## src/rtl/instr_encoder_if.sv

```systemverilog
// Field-tuple input stream and instruction-memory write bus of instr_encoder.
// master: the environment (producer plus memory); slave: the encoder itself.
interface instr_encoder_if;
   // Field tuple handshake
   logic        in_valid;
   logic        in_ready;
   logic [1:0]  fmt;
   logic [5:0]  opcode;
   logic [4:0]  rs;
   logic [4:0]  rt;
   logic [4:0]  rd;
   logic [4:0]  shamt;
   logic [5:0]  funct;
   logic [15:0] imm;
   logic [25:0] addr;

   // Instruction memory write port
   logic        iwen;
   logic [31:0] iaddr;
   logic [31:0] istore;
   logic        iwait;

   modport master (
      output in_valid, fmt, opcode, rs, rt, rd, shamt, funct, imm, addr, iwait,
      input  in_ready, iwen, iaddr, istore
   );

   modport slave (
      input  in_valid, fmt, opcode, rs, rt, rd, shamt, funct, imm, addr, iwait,
      output in_ready, iwen, iaddr, istore
   );
endinterface

```

## src/rtl/instr_encoder.sv

```systemverilog
// instr_encoder: packs MIPS R/I/J field tuples into 32-bit words, queues them
// in a small FIFO and writes them to instruction memory at consecutive word
// addresses starting from BASE_ADDR.
// Optional build macro INSTR_ENCODER_CKSUM_EN adds a running XOR checksum
// output (cksum) over every completed memory write.
module instr_encoder #(
   parameter int unsigned DEPTH     = 4,
   parameter logic [31:0] BASE_ADDR = 32'h0000_0000
) (
   input  logic           CLK,
   input  logic           RST,
   instr_encoder_if.slave bus,
   input  logic           restart,
   output logic           err,
   output logic           busy
`ifdef INSTR_ENCODER_CKSUM_EN
   ,
   output logic [31:0]    cksum
`endif
);

   localparam int          AW       = $clog2(DEPTH);
   localparam logic [AW:0] FULL_CNT = (AW+1)'(DEPTH);
   localparam logic [AW:0] ONE_CNT  = (AW+1)'(1);

   typedef enum logic {
      S_IDLE  = 1'b0,
      S_WRITE = 1'b1
   } state_t;

   state_t      state_q;
   state_t      state_d;

   // FIFO storage holds only the encoded word; pointers carry one extra wrap bit
   logic [31:0] fifo_mem [DEPTH];
   logic [AW:0] wr_ptr_q;
   logic [AW:0] rd_ptr_q;
   logic [AW:0] rd_ptr_inc;
   logic [AW:0] count;
   logic        full;
   logic        empty;

   logic        restart_pend_q;
   logic        in_ready_w;
   logic        accept;
   logic        push;
   logic [31:0] enc_word;

   logic [31:0] iaddr_q;
   logic [31:0] istore_q;
   logic        err_p1;

   // Write-FSM strobes
   logic        iwen_w;
   logic        done;
   logic        pop;
   logic        flush;
   logic        load_head;
   logic [31:0] head_word;

   function automatic logic [31:0] encode_word(
      input logic [1:0]  f,
      input logic [5:0]  op,
      input logic [4:0]  f_rs,
      input logic [4:0]  f_rt,
      input logic [4:0]  f_rd,
      input logic [4:0]  f_shamt,
      input logic [5:0]  f_funct,
      input logic [15:0] f_imm,
      input logic [25:0] f_addr
   );
      logic [31:0] w;
      case (f)
         2'd0:    w = {op, f_rs, f_rt, f_rd, f_shamt, f_funct};
         2'd1:    w = {op, f_rs, f_rt, f_imm};
         2'd2:    w = {op, f_addr};
         default: w = 32'd0;
      endcase
      return w;
   endfunction

   assign count      = wr_ptr_q - rd_ptr_q;
   assign rd_ptr_inc = rd_ptr_q + ONE_CNT;
   assign full       = (count == FULL_CNT);
   assign empty      = (count == '0);

   // A pending restart also blocks input so nothing lands behind the flush
   assign in_ready_w = !full && !restart && !restart_pend_q;
   assign accept     = bus.in_valid && in_ready_w;
   assign push       = accept && (bus.fmt != 2'd3);

   // Encode the incoming tuple; only the packed word is ever stored
   always_comb begin
      enc_word = encode_word(bus.fmt, bus.opcode, bus.rs, bus.rt, bus.rd,
                             bus.shamt, bus.funct, bus.imm, bus.addr);
   end

   // Write FSM: state register
   always_ff @(posedge CLK) begin
      if (RST) begin
         state_q <= S_IDLE;
      end else begin
         state_q <= state_d;
      end
   end

   // Write FSM: next state; stay in WRITE while another word is ready so writes run back-to-back
   always_comb begin
      state_d = state_q;
      case (state_q)
         S_IDLE: begin
            if (!restart && (!empty || push)) begin
               state_d = S_WRITE;
            end
         end
         S_WRITE: begin
            if (!bus.iwait &&
                (restart || restart_pend_q || ((count <= ONE_CNT) && !push))) begin
               state_d = S_IDLE;
            end
         end
         default: state_d = S_IDLE;
      endcase
   end

   // Write FSM: outputs and strobes; an empty FIFO bypasses the incoming word straight to the bus
   always_comb begin
      iwen_w    = 1'b0;
      done      = 1'b0;
      pop       = 1'b0;
      flush     = 1'b0;
      load_head = 1'b0;
      head_word = enc_word;
      case (state_q)
         S_IDLE: begin
            if (restart) begin
               flush = 1'b1;
            end else if (!empty) begin
               load_head = 1'b1;
               head_word = fifo_mem[rd_ptr_q[AW-1:0]];
            end else if (push) begin
               load_head = 1'b1;
               head_word = enc_word;
            end
         end
         S_WRITE: begin
            iwen_w = 1'b1;
            if (!bus.iwait) begin
               done = 1'b1;
               pop  = 1'b1;
               if (restart || restart_pend_q) begin
                  flush = 1'b1;
               end else if (count > ONE_CNT) begin
                  load_head = 1'b1;
                  head_word = fifo_mem[rd_ptr_inc[AW-1:0]];
               end else if (push) begin
                  load_head = 1'b1;
                  head_word = enc_word;
               end
            end
         end
         default: begin
            iwen_w = 1'b0;
         end
      endcase
   end

   // FIFO storage write; contents are don't-care until a pointer covers them
   always_ff @(posedge CLK) begin
      if (push) begin
         fifo_mem[wr_ptr_q[AW-1:0]] <= enc_word;
      end
   end

   // FIFO pointers, restart tracking, address counter, write data and error pulse
   always_ff @(posedge CLK) begin
      if (RST) begin
         wr_ptr_q       <= '0;
         rd_ptr_q       <= '0;
         restart_pend_q <= 1'b0;
         iaddr_q        <= BASE_ADDR;
         istore_q       <= 32'd0;
         err_p1         <= 1'b0;
      end else begin
         err_p1 <= accept && (bus.fmt == 2'd3);

         if (flush) begin
            wr_ptr_q <= '0;
            rd_ptr_q <= '0;
         end else begin
            if (push) begin
               wr_ptr_q <= wr_ptr_q + ONE_CNT;
            end
            if (pop) begin
               rd_ptr_q <= rd_ptr_inc;
            end
         end

         // A restart seen mid-write waits for the head write to finish
         if (flush) begin
            restart_pend_q <= 1'b0;
         end else if (restart && (state_q == S_WRITE)) begin
            restart_pend_q <= 1'b1;
         end

         if (flush) begin
            iaddr_q <= BASE_ADDR;
         end else if (done) begin
            iaddr_q <= iaddr_q + 32'd4;
         end

         if (load_head) begin
            istore_q <= head_word;
         end
      end
   end

`ifdef INSTR_ENCODER_CKSUM_EN
   logic [31:0] cksum_q;

   // Running XOR of every completed write; a flush starts a fresh program image
   always_ff @(posedge CLK) begin
      if (RST) begin
         cksum_q <= 32'd0;
      end else if (flush) begin
         cksum_q <= 32'd0;
      end else if (done) begin
         cksum_q <= cksum_q ^ istore_q;
      end
   end

   assign cksum = cksum_q;
`endif

   assign bus.in_ready = in_ready_w;
   assign bus.iwen     = iwen_w;
   assign bus.iaddr    = iaddr_q;
   assign bus.istore   = istore_q;
   assign err          = err_p1;
   assign busy         = !empty || iwen_w;

endmodule
```

## src/flat_wrapper.sv

```systemverilog
// flat-port wrapper written by rule: the top's interface ports become plain ports
module instr_encoder_flat 
#(
   parameter int unsigned DEPTH     = 4,
   parameter logic [31:0] BASE_ADDR = 32'h0000_0000
)
  (CLK, RST, restart, err, busy, bus_in_valid, bus_fmt, bus_opcode, bus_rs, bus_rt, bus_rd, bus_shamt, bus_funct, bus_imm, bus_addr, bus_iwait, bus_in_ready, bus_iwen, bus_iaddr, bus_istore);
  instr_encoder_if bus_i ();
  input  logic CLK;
  input  logic RST;
  input  logic restart;
  output logic err;
  output logic busy;
  input wire logic [$bits(bus_i.in_valid)-1:0] bus_in_valid;
  input wire logic [$bits(bus_i.fmt)-1:0] bus_fmt;
  input wire logic [$bits(bus_i.opcode)-1:0] bus_opcode;
  input wire logic [$bits(bus_i.rs)-1:0] bus_rs;
  input wire logic [$bits(bus_i.rt)-1:0] bus_rt;
  input wire logic [$bits(bus_i.rd)-1:0] bus_rd;
  input wire logic [$bits(bus_i.shamt)-1:0] bus_shamt;
  input wire logic [$bits(bus_i.funct)-1:0] bus_funct;
  input wire logic [$bits(bus_i.imm)-1:0] bus_imm;
  input wire logic [$bits(bus_i.addr)-1:0] bus_addr;
  input wire logic [$bits(bus_i.iwait)-1:0] bus_iwait;
  output wire logic [$bits(bus_i.in_ready)-1:0] bus_in_ready;
  output wire logic [$bits(bus_i.iwen)-1:0] bus_iwen;
  output wire logic [$bits(bus_i.iaddr)-1:0] bus_iaddr;
  output wire logic [$bits(bus_i.istore)-1:0] bus_istore;
  assign bus_i.in_valid = bus_in_valid;
  assign bus_i.fmt = bus_fmt;
  assign bus_i.opcode = bus_opcode;
  assign bus_i.rs = bus_rs;
  assign bus_i.rt = bus_rt;
  assign bus_i.rd = bus_rd;
  assign bus_i.shamt = bus_shamt;
  assign bus_i.funct = bus_funct;
  assign bus_i.imm = bus_imm;
  assign bus_i.addr = bus_addr;
  assign bus_i.iwait = bus_iwait;
  assign bus_in_ready = bus_i.in_ready;
  assign bus_iwen = bus_i.iwen;
  assign bus_iaddr = bus_i.iaddr;
  assign bus_istore = bus_i.istore;
  instr_encoder #(.DEPTH(DEPTH), .BASE_ADDR(BASE_ADDR)) u_core (.CLK(CLK), .RST(RST), .bus(bus_i), .restart(restart), .err(err), .busy(busy));
endmodule
```

## config.mk

```make
export PLATFORM = ihp-sg13g2
export DESIGN_NAME = instr_encoder_flat
export DESIGN_NICKNAME = d
export VERILOG_FILES = /design/src/rtl/instr_encoder_if.sv /design/src/rtl/instr_encoder.sv /design/src/flat_wrapper.sv
export SDC_FILE = /design/constraint.sdc
export NUM_CORES = 1
export LEC_CHECK = 0
export BUFFER_PORTS_ARGS = -buffer_cell sg13g2_buf_4
export CORE_UTILIZATION = 39
export CTS_CLUSTER_DIAMETER = 80
export DETAILED_ROUTE_END_ITERATION = 10
export SLEW_MARGIN = 20
export SYNTH_ARGS = -nofsm -noshare
export SYNTH_HDL_FRONTEND = slang
export SYNTH_SLANG_ARGS = --single-unit
export TNS_END_PERCENT = 30
```

## constraint.sdc

```tcl
create_clock -name CLK -period 3.7 [get_ports CLK]
set_input_delay 0.185 -clock CLK [delete_from_list [all_inputs] [get_ports CLK]]
set_output_delay 0.185 -clock CLK [all_outputs]
set_load 0.02 [all_outputs]
```

Yosys cells after proc, flatten, opt, wreduce, memory -nomap -nowiden
Memories as Yosys holds them, arrays and structs flattened. A register that Yosys moved wholly into a read port is not among the register bits.
Cells that the tools add are included.
- add/sub/neg operators: 4
- $lt $le $gt $ge: 2
- equal/unequal tests: 5
- multiplexer cells: 27
- bitwise logic cells: 1
- reductions and logical operators: 22
- operators by type and width (operator ; number):
    two-way mux 32 bit ; 5
    case mux 32 bit (3 select lines) ; 1
    case mux 32 bit (2 select lines) ; 1
    adder 32 x 3 -> 32 bit, second input constant ; 1
    two-way mux 1 bit ; 15
    logical AND 1 bit ; 9
    adder 3 x 1 -> 3 bit, second input constant ; 2
    logical NOT 1 bit ; 6
    case mux 1 bit (2 select lines) ; 3
    == test 2 bit, second input constant ; 2
    logical OR 1 bit ; 4
    two-way mux 2 bit ; 2
    == test 3 bit, second input constant ; 1
    > comparator 3 x 1 -> 1 bit, second input constant ; 1
    <= comparator 3 x 1 -> 1 bit, second input constant ; 1
    logical NOT 3 bit ; 1
    subtractor 3 bit ; 1
    == test 2 x 1 -> 1 bit, second input constant ; 1
    logical NOT 2 bit ; 1
    inequality test 2 bit, second input constant ; 1
    OR reduction 2 bit ; 1
    inverter 1 bit ; 1
- flip-flop bits (word level): 73
- bits in writable memories: 128
- input bits: 81
- word-level logic and storage cells: 69
- memories kept: 1
- memory list (name ; depth ; bits a word ; read ports ; clocked after memory_dff ; wr ports ; line ; RTL):
    u_core.fifo_mem ; 4 ; 32 ; 2 ; 1 ; 1 ; instr_encoder.sv:35 ; logic [31:0] fifo_mem [DEPTH];

Longest topological paths before layout
Gate-level depths: netlist of run 1.
- depth after elaboration: 13
- mapped depth: 13
- mapped depth without buffers: 7

Least setup slack after synthesis of run 1
OpenSTA, ideal clock, no wires.
- path type: register -> register
- from: reg u_core.state_q
- to: reg u_core.iaddr_q[19] (netlist: u_core.bus.iaddr[19])
- data arrival time: 1.291 ns
- setup slack: 2.287 ns
- cell stages (with the launch flop): 11
- path buffers: 3
- period minus slack after synthesis: 1.413 ns
- cell sequence: dfrbpq_1 -> nor2b_2 -> buf_4 -> and4_1 -> buf_2 -> and3_1 -> buf_2 -> nor2b_2 -> nand3_1 -> xor2_1 -> nor2_1
- cells in the longest elaborated chain, start to end: 3
- RTL lines (element ; line ; RTL):
    start: declaration ; instr_encoder.sv:31 ; state_t state_q;
    start signal: assignment ; instr_encoder.sv:103 ; state_q <= state_d;
    inverter 1 bit ; instr_encoder.sv:134 ; case (state_q)
    case mux 1 bit (2 select lines) ; instr_encoder.sv:134 ;
    OR reduction 2 bit (no source line) ; n/a ;
    end signal: assignment ; instr_encoder.sv:209 ; iaddr_q <= iaddr_q + 32'd4;
    end: declaration ; instr_encoder.sv:49 ; logic [31:0] iaddr_q;
Several ways; a longest one is shown, not always the timed one.
A chain may end at the register's enable or synchronous reset.

Final worst setup path of run 1
- from: reg u_core.wr_ptr_q[2]
- to: reg u_core.istore_q[1] (netlist: u_core.bus.istore[1])
- cells in the longest elaborated chain, start to end: 12
- RTL lines (element ; line ; RTL):
    start: declaration ; instr_encoder.sv:36 ; logic [AW:0] wr_ptr_q;
    start signal: assignment ; instr_encoder.sv:192 ; wr_ptr_q <= wr_ptr_q + ONE_CNT;
    subtractor 3 bit * ; instr_encoder.sv:82 ; assign count = wr_ptr_q - rd_ptr_q;
    == test 3 bit ; instr_encoder.sv:84 ; assign full = (count == FULL_CNT);
    logical NOT 1 bit ; instr_encoder.sv:88 ; assign in_ready_w = !full && !restart && !restart_pend_q;
    logical AND 1 bit (2 in a row) ; instr_encoder.sv:88 ;
    logical AND 1 bit ; instr_encoder.sv:89 ; assign accept = bus.in_valid && in_ready_w;
    logical AND 1 bit ; instr_encoder.sv:90 ; assign push = accept && (bus.fmt != 2'd3);
    two-way mux 1 bit ; instr_encoder.sv:141, instr_encoder.sv:156 ;
    two-way mux 1 bit ; instr_encoder.sv:153 ; end else if (count > ONE_CNT) begin
    two-way mux 1 bit ; instr_encoder.sv:151 ; if (restart || restart_pend_q) begin
    two-way mux 1 bit ; instr_encoder.sv:148 ; if (!bus.iwait) begin
    case mux 1 bit (2 select lines) ; instr_encoder.sv:134 ;
    end signal: assignment ; instr_encoder.sv:213 ; istore_q <= head_word;
    end: declaration ; instr_encoder.sv:50 ; logic [31:0] istore_q;
Every way passes the cells marked *; elsewhere a longest branch is shown, timed or not.

==> results of run 1 <==
==> layer usage <==
layer	routed length [um]	vias up	global-route usage [%]
Metal5	0	-	0
Metal4	692	0	0
Metal3	18000	98	11.8
Metal1	-	4658	-
Metal2	21700	3929	17.4
==> kinds of logic (layout without fill, tap and decap cells) <==
logic type	count (synthesis)	count (layout)	share of synthesized area (%)
AOI/OAI and AO/OA	260	260	11.4
and+or+nand+nor	414	414	17.5
muxes	80	80	12.8
other	2	203	0.0682
DFF	201	201	46.3
buffers and inverters	130	306	9.29
xor gates and xnor gates	39	39	2.66
==> placed cells by master (no fill, tap or decap), drive strengths merged <==
cell type / n
buf: 290
o21ai: 226
nand2: 222
dfrbpq: 201
tiehi: 201
nor2b: 71
mux4: 64
nor2: 45
nor3: 37
a22oi: 27
xor2: 24
mux2: 16
inv: 16
xnor2: 15
nand3: 12
and2: 9
nand4: 5
a21oi: 4
and4: 3
nor4: 3
nand3b: 2
nand2b: 2
and3: 2
a21o: 2
tielo: 2
or2: 1
a221oi: 1
==> synth_stat cells <==
| cell type | n | share of area (%) |
|---|---|---|
| and3_1 | 2 | 0.12 |
| nor2b_1 | 33 | 1.4 |
| inv_4 | 1 | 0.051 |
| buf_8 | 36 | 4.0 |
| mux2_1 | 16 | 1.4 |
| inv_1 | 6 | 0.15 |
| nor4_2 | 2 | 0.20 |
| mux4_1 | 64 | 11 |
| xor2_1 | 24 | 1.6 |
| dfrbpq_1 | 201 | 46 |
| nor2b_2 | 38 | 2.3 |
| nor2_1 | 42 | 1.4 |
| nand2_1 | 215 | 7.3 |
| o21ai_1 | 226 | 9.6 |
| and4_1 | 3 | 0.20 |
| nand2b_1 | 2 | 0.085 |
| nor3_2 | 29 | 2.2 |
| nand3b_1 | 2 | 0.12 |
| a22oi_1 | 27 | 1.4 |
| tiehi | 1 | 0.034 |
| tielo | 1 | 0.034 |
| buf_4 | 39 | 2.7 |
| buf_16 | 4 | 0.85 |
| nand2_2 | 7 | 0.36 |
| nand3_1 | 12 | 0.51 |
| nor2_2 | 3 | 0.15 |
| or2_1 | 1 | 0.043 |
| a21oi_1 | 3 | 0.13 |
| a221oi_1 | 1 | 0.068 |
| nand4_1 | 5 | 0.26 |
| a21oi_2 | 1 | 0.068 |
| and2_1 | 9 | 0.38 |
| xnor2_1 | 15 | 1.0 |
| buf_1 | 35 | 1.2 |
| nor3_1 | 8 | 0.34 |
| a21o_1 | 2 | 0.12 |
| nor4_1 | 1 | 0.051 |
| buf_2 | 9 | 0.38 |
==> per-stage QoR <==
step | power (mW) | area (um2)
6_report | 5.53 | 25200
5_1_grt | 5.69 | 25200
4_1_cts | 5.55 | 25200
3_5_place_dp | 3.67 | 23700
3_3_place_gp | 3.66 | 23700
2_1_floorplan | 3.55 | 22700
==> registers in the layout, summed over array words and instances, names as in the netlist, named ones only <==
register,count
u_core.bus.istore,32
u_core.bus.iaddr,30
u_core.wr_ptr_q,3
u_core.fifo_mem,128
u_core.restart_pend_q,1
u_core.rd_ptr_q,3
u_core.err,1
u_core.state_q,1
==> worst register-to-register path: cells and delay by family (launching register included) <==
family | cells | stage delay, ns
and+or+nand+nor | 4 | 0.80
buffers and inverters | 3 | 0.58
xor gates and xnor gates | 1 | 0.26
AOI/OAI and AO/OA | 2 | 0.23
DFF | 1 | 0.19
==> power groups by stage <==
stage	logic [mW]	clock network (mW)	registers, mW
global placement	0.456	0	3.20
CTS	0.462	1.91	3.18
finish	0.463	1.88	3.18
detailed placement	0.460	0	3.21
floorplan	0.360	0	3.19
global route	0.506	1.99	3.19
==> area by class of cell <==
class,instances,area (um2)
fillers,3128,28600
inverters,7,43.5
repair buffers,256,2920
flip-flops and latches,201,9850
clock inverters,9,54.4
clock buffers,34,1410
tie cells,203,1470
multi-input cells,793,9440
==> worst max path at each step <==
stage	start	endpoint	depth (start not counted)
2_1_floorplan	u_core.state_q	u_core.bus.iaddr[19]	10
3_3_place_gp	u_core.wr_ptr_q[2]	u_core.bus.istore[1]	10
3_5_place_dp	u_core.rd_ptr_q[2]	u_core.bus.istore[12]	10
4_1_cts	u_core.rd_ptr_q[2]	u_core.bus.istore[1]	10
5_1_grt	u_core.rd_ptr_q[2]	u_core.bus.istore[1]	10
6_report	u_core.wr_ptr_q[2]	u_core.bus.istore[1]	10
==> results.py, run 1 <==
metrics = {
    "status": {
        "status": "completed",
    },
    "grt": {
        "grt_pass1_wl_mm": 61.8,
        "grt_overflow": 0,
        "grt_max_degree": 9,
        "grt_pass1_vias": 9029,
        "grt_antenna_before_repair": 0,
        "grt_usage_pct": 7.16,
    },
    "routing": {
        "wirelength_mm": 40.3,
        "wl_per_cell_um": 26.8,
        "dr.pass1.iters": 4,
        "drc": 0,
        "drtIter0Drc": 374,
        "vias": 8685,
        "final_antenna_net_count": 0,
        "viasPerCell": 5.78,
    },
    "setup_path": {
        "critical_path_peak_fanout": 8,
        "crit_slowest_cell": "nand3b_1",
        "start_kind": "flop",
        "crit_path_frequent_cell": "buf_1",
        "rr_worst_depth": 10,
        "endpoint_kind": "flop",
        "cp_top_family": "simple AND/OR/NAND/NOR gates",
        "rrSetupSlack_ns": 1.51,
        "crit_arrival_ns": 2.37,
        "critPathKind": "reg2reg",
        "worstPathRequired_ns": 3.88,
        "critical_path.cell_chain": "xor2_1 > nor3_1 > a221oi_1 > nand3b_1 > buf_1 > buf_1 > buf_1 > nor2b_1 > nor3_1 > o21ai_1",
        "cpPeakStageDelay_ns": 0.44,
        "r2r-start": "u_core.wr_ptr_q[2]",
        "crit_buf_inv": 3,
        "worstReg2RegEnd": "u_core.bus.istore[1]",
    },
    "power_and_ir_drop": {
        "p_leak_nw": 1940,
        "p_comb_share_pct": 8.4,
        "p_per_area_mw_per_mm2": 220,
        "power_frac_clock_pct": 34.1,
        "p_int_mw": 4.59,
        "switching_share_pct": 17.0,
        "p_sw_mw": 0.941,
        "vdd_drop_max_mv": 14.0,
        "seqPwrFrac_pct": 57.6,
    },
    "floorplan": {
        "start_util_pct": 39.6,
        "rows": 61,
        "dieHeight_um": 269,
        "io_pins": 149,
        "die_w_um": 269,
        "core_mm2": 0.0538,
        "dieArea_mm2": 0.0721,
        "nWellTaps": 0,
    },
    "worst_hold_path": {
        "min_path_cells": 2,
        "worstHoldStart": "RST",
        "hold_class": "in2reg",
        "min_to": "u_core.state_q",
    },
    "clock_network": {
        "cts_hold_buf": 0,
        "clock_sinks": 201,
        "cts_root_buffer": "buf_8",
        "postCtsSetupBuffers": 0,
        "cts_tree": "done",
        "cts_resized": 0,
        "cts_max_level": 2,
        "cts.reportedPaths.clkPinSlew_ns": 0.03,
        "cts_buffers": 32,
        "insertion_delay_ns": 0.31,
        "clockBufferDepth": 3,
    },
    "job": {
        "drv_cap": 0,
    },
    "timing": {
        "worst_hold_slack_ns": 0.0409,
        "rsz0062_at_grt": "no",
        "finClkSkew_ns": 0.00739,
        "timing.final.crit_share_pct": 59.3,
        "fanout_violations": 0,
        "slew_headroom_pct": 80.7,
        "tightestPinTransition_ns": 0.483,
        "setup_slack_ns": 1.51,
        "fmax_ghz": 0.456,
        "tns_ns": 0,
        "final-hold-violation-count": 0,
        "finalSetupViolations": 0,
        "min_period_ns": 2.19,
        "drv_slew": 0,
    },
    "cells_and_area": {
        "diodes": 0,
        "layout-drive-gt1-share_pct": 17.6,
        "nets": 1575,
        "area_delta_synth_final_pct": 18.4,
        "instances_no_fill": 1503,
        "fin_util_pct": 46.8,
    },
    "synth": {
        "syn_area_mm2": 0.0213,
        "yosys_warnings": 1,
        "ys_ff_latch": 201,
        "yosysUniqueCellTypes": 38,
        "avgSynthCellArea_um2": 18.9,
        "seq_area_frac_synth_pct": 46.3,
        "synthCells": 1126,
    },
    "placement": {
        "place_inst": 1460,
        "place.gp.congestion": 0.527,
        "preCtsSetupSlack_ns": 1.55,
        "dp_hpwl_mm": 31.9,
        "port_buffers": 146,
    },
}
Note: power is estimated with default switching activity, not from simulation.
==> run 2: changes to the inputs <==
Settings changed: ABC_AREA set to 1.
Clock period 3.7 ns to 2.1 ns, I/O delays scaled along.
==> results.py, run 2 <==
metrics = {
    "cells_and_area": {
        "largest_reg_flops": 128,
        "final_common_cell": "nand2_1",
        "diodes": 0,
        "nets": 2231,
        "fin_area_mm2": 0.0272,
        "fillers": 3329,
        "fin_util_pct": 49.2,
        "area_delta_synth_final_pct": 24.5,
        "layout_common_cells": "450 x nand2_1, 251 x nor2_1, 201 x dfrbpq_1, 201 x tiehi, 187 x inv_1",
        "layout-drive-gt1-share_pct": 10.8,
    },
    "grt": {
        "grt_antenna_before_repair": 0,
        "grt_max_degree": 9,
        "grt_pass1_vias": 11600,
        "grt_overflow": 0,
        "grt_pass1_wl_mm": 77.5,
        "grt_usage_pct": 8.84,
    },
    "placement": {
        "port_buffers": 146,
        "place.gp.congestion": 0.506,
        "placed_cell_area_mm2": 0.0257,
        "preCtsSetupSlack_ns": 0.142,
        "dp_hpwl_mm": 40.2,
    },
    "synth": {
        "yosysTopAreaCell": "dfrbpq_1",
        "yosysMostFrequentCell": "nand2_1",
        "synthCells": 1727,
        "synth_ff_type": "dfrbpq_1",
        "seq_area_frac_synth_pct": 45.0,
        "synth.area.top_cells": "dfrbpq_1 45%, nand2_1 15%, nor2_1 8.4%",
        "yosysUniqueCellTypes": 29,
        "syn_area_mm2": 0.0219,
        "synthTopCellsByCount": "451 x nand2_1, 252 x nor2_1, 201 x dfrbpq_1, 186 x inv_1, 179 x o21ai_1",
        "avgSynthCellArea_um2": 12.7,
        "yosysTopAreaCellShare_pct": 45.0,
        "yosys_warnings": 1,
        "ys_ff_latch": 201,
    },
    "clock_network": {
        "cts_buffers": 31,
        "cts.reportedPaths.clkPinSlew_ns": 0.03,
        "cts_root_buffer": "buf_8",
        "clock_sinks": 201,
        "clockBufferDepth": 3,
        "cts_max_level": 2,
        "cts_tree": "done",
        "insertion_delay_ns": 0.31,
    },
    "floorplan": {
        "dieArea_mm2": 0.0739,
        "nWellTaps": 0,
        "core_mm2": 0.0553,
        "start_util_pct": 39.5,
        "io_pins": 149,
        "dieHeight_um": 272,
        "die_w_um": 272,
        "rows": 62,
    },
    "routing": {
        "dr.pass1.iters": 4,
        "wirelength_mm": 50.1,
        "dr_wl_metal3_mm": 23.4,
        "wl_metal2_mm": 25.2,
        "wl_per_cell_um": 23.3,
        "wl_metal4_mm": 1.43,
        "drtIter0Drc": 578,
        "drc": 0,
        "viasPerCell": 5.47,
        "final_antenna_net_count": 0,
        "vias": 11800,
    },
    "timing": {
        "finalSetupViolations": 0,
        "drv_slew": 0,
        "min_period_ns": 1.89,
        "tightestPinTransition_ns": 0.435,
        "timing.final.crit_share_pct": 90.1,
        "fanout_violations": 0,
        "setup_slack_ns": 0.208,
        "final-hold-violation-count": 0,
        "finClkSkew_ns": 0.0135,
        "worst_hold_slack_ns": 0.0235,
        "fmax_ghz": 0.529,
        "slew_headroom_pct": 82.6,
        "tns_ns": 0,
    },
    "power_and_ir_drop": {
        "p_leak_nw": 1890,
        "p_per_area_mw_per_mm2": 379,
        "vdd_drop_max_mv": 11.1,
    },
    "setup_path": {
        "critical_path_peak_fanout": 8,
        "endpoint_kind": "flop",
        "worstPathRequired_ns": 2.29,
        "start_kind": "flop",
        "crit_arrival_ns": 2.08,
        "critPathKind": "reg2reg",
    },
    "worst_hold_path": {
        "hold_class": "in2reg",
    },
    "job": {
        "drv_cap": 0,
    },
    "status": {
        "status": "completed",
    },
}
[run 2: cell types whose count changed in the layout (fill, tap and decap cells not counted), moves of 19 or more]
cell | previous run | this run
a21oi_1 | 3 | 90
buf_1 | 110 | 141
buf_2 | 0 | 25
inv_1 | 12 | 187
mux4_1 | 64 | 0
nand2_1 | 215 | 450
nand3_1 | 12 | 70
nor2_1 | 42 | 251
nor2b_1 | 33 | 14
nor2b_2 | 38 | 6
nor3_1 | 8 | 54
nor3_2 | 29 | 2
o21ai_1 | 226 | 179
xor2_1 | 24 | 0
[run 2: final cells by class]
class                      instances  area [um2]  share of cell area [%]
clock buffer                      35        1440                    5.27
clock inverter                     1        5.44                  0.0200
inverter                         187        1020                    3.76
multi-input combinational       1207        9970                    36.6
sequential                       201        9850                    36.1
tie                              203        1470                    5.41
timing repair buffer             319        3480                    12.8
[run 2: worst max-delay path, stage by stage (launching register included)]
cell,delay (ns)
dfrbpq_1,0.24
nand2_1,0.13
a21oi_1,0.12
xnor2_1,0.13
nand2_1,0.06
nand4_1,0.12
buf_2,0.13
nand2_1,0.05
nand2_1,0.06
nand2_1,0.04
nand2_1,0.12
buf_8,0.12
buf_1,0.14
buf_1,0.16
nand2_1,0.05
nand2_1,0.05
nor2_1,0.06
[run 2: repair_timing]
action | in CTS | in global routing
hold endpoints to repair | 2 | 0
setup endpoints to repair | 0 | 27
hold buffers | 2 | 0
setup buffers | 0 | 1
gates resized for setup | 0 | 4
[run 2: stage by stage]
stage / power [mW] / cells
after global placement: 7.02 / 2114
final: 10.3 / 2153
after global routing: 10.7 / 2153
after detailed placement: 7.05 / 2114
after CTS: 10.4 / 2152
after floorplan: 6.58 / 1928
[run 2: final timing paths]
kind	start	end	slack, ns	cells after the start
setup / recovery	u_core.rd_ptr_q[0]	u_core.bus.istore[29]	0.21	16
setup reg to reg	u_core.rd_ptr_q[0]	u_core.bus.istore[29]	0.21	16
hold / removal	bus_opcode[0]	u_core.fifo_mem[0][26]	0.02	3
hold reg to reg	u_core.fifo_mem[2][10]	u_core.fifo_mem[2][10]	0.29	2
[run 2: cells by family (layout without fill, tap and decap cells)]
group / count (synthesis) / in the layout / synth area share, %
other: 2 / 203 / 0.0663
buffers and inverters: 317 / 542 / 9.39
AOI/OAI and AO/OA: 314 / 314 / 13.4
muxes: 6 / 6 / 0.498
xor gates and xnor gates: 3 / 3 / 0.199
DFF: 201 / 201 / 45.0
and+or+nand+nor: 884 / 884 / 31.4
[run 2: report_power, final]
group / total, mW / switching [mW] / internal (mW)
Sequential: 5.73 / 0.141 / 5.59
Combinational: 1.29 / 0.769 / 0.519
Clock: 3.31 / 1.14 / 2.17
Total: 10.3 / 2.05 / 8.28
[run 2: layer usage]
layer   GRT usage (%)  share of wire [%]  up-vias
Metal1              -                  -     6267
Metal2           21.0                 50     5269
Metal3           14.9                 47      244
Metal4        0.00581                2.8        2
Metal5              0              0.068        -
==> run 3: changes to the inputs <==
Settings changed: RECOVER_POWER set to 100.
==> results.py, run 3 (synthesized netlist as in run 2, its figures left out) <==
metrics = {
    "status": {
        "status": "completed",
    },
    "clock_network": {
        "insertion_delay_ns": 0.31,
        "clock_sinks": 201,
        "cts_max_level": 2,
        "clockBufferDepth": 3,
        "cts.reportedPaths.clkPinSlew_ns": 0.03,
        "cts_root_buffer": "buf_8",
        "cts_buffers": 31,
        "cts_tree": "done",
    },
    "grt": {
        "grt_antenna_before_repair": 0,
        "grt_pass1_wl_mm": 77.5,
        "grt_max_degree": 9,
        "grt_usage_pct": 8.84,
        "grt_pass1_vias": 11600,
        "grt_overflow": 0,
    },
    "routing": {
        "wirelength_mm": 50.1,
        "drc": 0,
        "dr.pass1.iters": 5,
        "viasPerCell": 5.47,
        "drtIter0Drc": 593,
        "wl_per_cell_um": 23.2,
        "final_antenna_net_count": 0,
        "vias": 11800,
    },
    "power_and_ir_drop": {
        "p_leak_nw": 1910,
        "power_mw": 10.3,
        "switching_share_pct": 19.9,
        "vdd_drop_max_mv": 11.1,
        "seqPwrFrac_pct": 55.7,
        "p_sw_mw": 2.04,
        "p_int_mw": 8.24,
        "p_per_area_mw_per_mm2": 385,
        "power_frac_clock_pct": 32.2,
        "p_comb_share_pct": 12.1,
    },
    "cells_and_area": {
        "layout_common_cells": "454 x nand2_1, 252 x nor2_1, 215 x buf_1",
        "largest_reg_flops": 128,
        "multiInputGateArea_mm2": 0.00995,
        "final_common_cell": "nand2_1",
        "ff_latch_area_mm2": 0.00985,
        "fillers": 3379,
        "instances_no_fill": 2153,
        "area_delta_synth_final_pct": 22.1,
        "layout-drive-gt1-share_pct": 7.06,
        "nets": 2231,
        "diodes": 0,
    },
    "floorplan": {
        "dieArea_mm2": 0.0739,
        "io_pins": 149,
        "die_w_um": 272,
        "core_mm2": 0.0553,
        "nWellTaps": 0,
        "start_util_pct": 39.5,
        "rows": 62,
        "dieHeight_um": 272,
    },
    "setup_path": {
        "crit_path_frequent_cell": "nand2_1",
        "cp.depth": 13,
        "r2r-start": "u_core.rd_ptr_q[0]",
        "rrSetupSlack_ns": 0.21,
        "cp-startpoint": "u_core.rd_ptr_q[0]",
        "crit_slowest_cell": "dfrbpq_1",
        "crit_buf_inv": 4,
        "endpoint_kind": "flop",
        "start_kind": "flop",
        "crit_arrival_ns": 2.07,
        "cpPeakStageDelay_ns": 0.25,
        "worstReg2RegEnd": "u_core.fifo_mem[3][19]",
        "rr_worst_depth": 13,
        "cp_top_family": "simple AND/OR/NAND/NOR gates",
        "critical_path_peak_fanout": 8,
        "critical_path.cell_chain": "nand2_1 > a21oi_1 > xnor2_1 > nand2_1 > nand4_1 > buf_2 > inv_1 > nand2_1 > nor2_2 > buf_2 > buf_1 > nand2_1 > o21ai_1",
        "critical_path.endpoint": "u_core.fifo_mem[3][19]",
        "worstPathRequired_ns": 2.27,
        "critPathKind": "reg2reg",
    },
    "timing": {
        "drv_slew": 0,
        "tightestPinTransition_ns": 0.433,
        "slew_headroom_pct": 82.7,
        "fmax_ghz": 0.529,
        "tns_ns": 0,
        "fanout_violations": 0,
        "finClkSkew_ns": 0.0131,
        "final-hold-violation-count": 0,
        "setup_slack_ns": 0.209,
        "worst_hold_slack_ns": 0.0241,
        "finalSetupViolations": 0,
        "timing.final.crit_share_pct": 90.1,
        "min_period_ns": 1.89,
    },
    "worst_hold_path": {
        "hold_class": "in2reg",
    },
    "placement": {
        "port_buffers": 146,
        "place.gp.congestion": 0.506,
        "dp_hpwl_mm": 40.2,
        "preCtsSetupSlack_ns": 0.142,
        "place_inst": 2114,
    },
    "job": {
        "drv_cap": 0,
    },
}
-- run 3: cell types whose count changed in the layout (fill, tap and decap cells not counted) --
cell | before | now
buf_1 | 141 | 215
buf_4 | 150 | 82
buf_2 | 25 | 19
nand2_1 | 450 | 454
nand2_2 | 9 | 5
inv_1 | 187 | 188
inv_4 | 1 | 0
nor2_1 | 251 | 252
nor2_2 | 3 | 2
nor2b_1 | 14 | 15
nor2b_2 | 6 | 5
-- run 3: worst min-delay path, delay by kind of cell --
kind	cells	cell delay, ns
buffers and inverters	1	0.06
AO/OA/AOI/OAI	1	0.06
AND/OR/NAND/NOR	1	0.07
-- run 3: timing repair --
action                                  CTS  global route
hold buffers                              2             0
gates resized for setup                   0             4
hold endpoints to repair                  2             0
setup buffers                             0             1
endpoints found under the setup margin    0            27
-- run 3: metrics by stage --
step	utilization, %	instance area (um2)
after floorplan	-	23300
after global placement	46.5	25700
after detailed placement	46.5	25700
after CTS	49.2	27200
after global routing	48.3	26700
final	48.3	26700
-- run 3: metal layers --
layer | wire length, um | track usage [%]
Metal2 | 25200 | 21.0
Metal3 | 23400 | 14.9
Metal4 | 1370 | 0.00581
Metal5 | 31 | 0
-- run 3: how the worst min path moves through the flow --
stage | start | slack [ns] | depth (start not counted) | to
final | bus_opcode[0] | 0.02 | 3 | u_core.fifo_mem[0][26]
after global routing | bus_opcode[0] | 0.003 | 3 | u_core.fifo_mem[0][26]
after CTS | bus_opcode[0] | 0.008 | 3 | u_core.fifo_mem[0][26]
after detailed placement | RST | 0.27 | 2 | u_core.state_q
after global placement | RST | 0.27 | 2 | u_core.state_q
after floorplan | RST | 0.16 | 1 | u_core.state_q
-- run 3: cell type report --
class | count | share of cell area, %
clock buffers | 35 | 5.37
clock inverters | 1 | 0.0204
inverters | 187 | 3.81
multi-input cells | 1207 | 37.3
flip-flops and latches | 201 | 36.9
tie cells | 203 | 5.52
repair buffers | 319 | 11.2
-- run 3: power groups by stage --
stage / clock network, mW / registers (mW) / logic, mW
global placement: 0 / 5.77 / 1.25
CTS: 3.36 / 5.73 / 1.28
floorplan: 0 / 5.76 / 0.822
global route: 3.50 / 5.75 / 1.42
detailed placement: 0 / 5.77 / 1.27
finish: 3.31 / 5.73 / 1.24
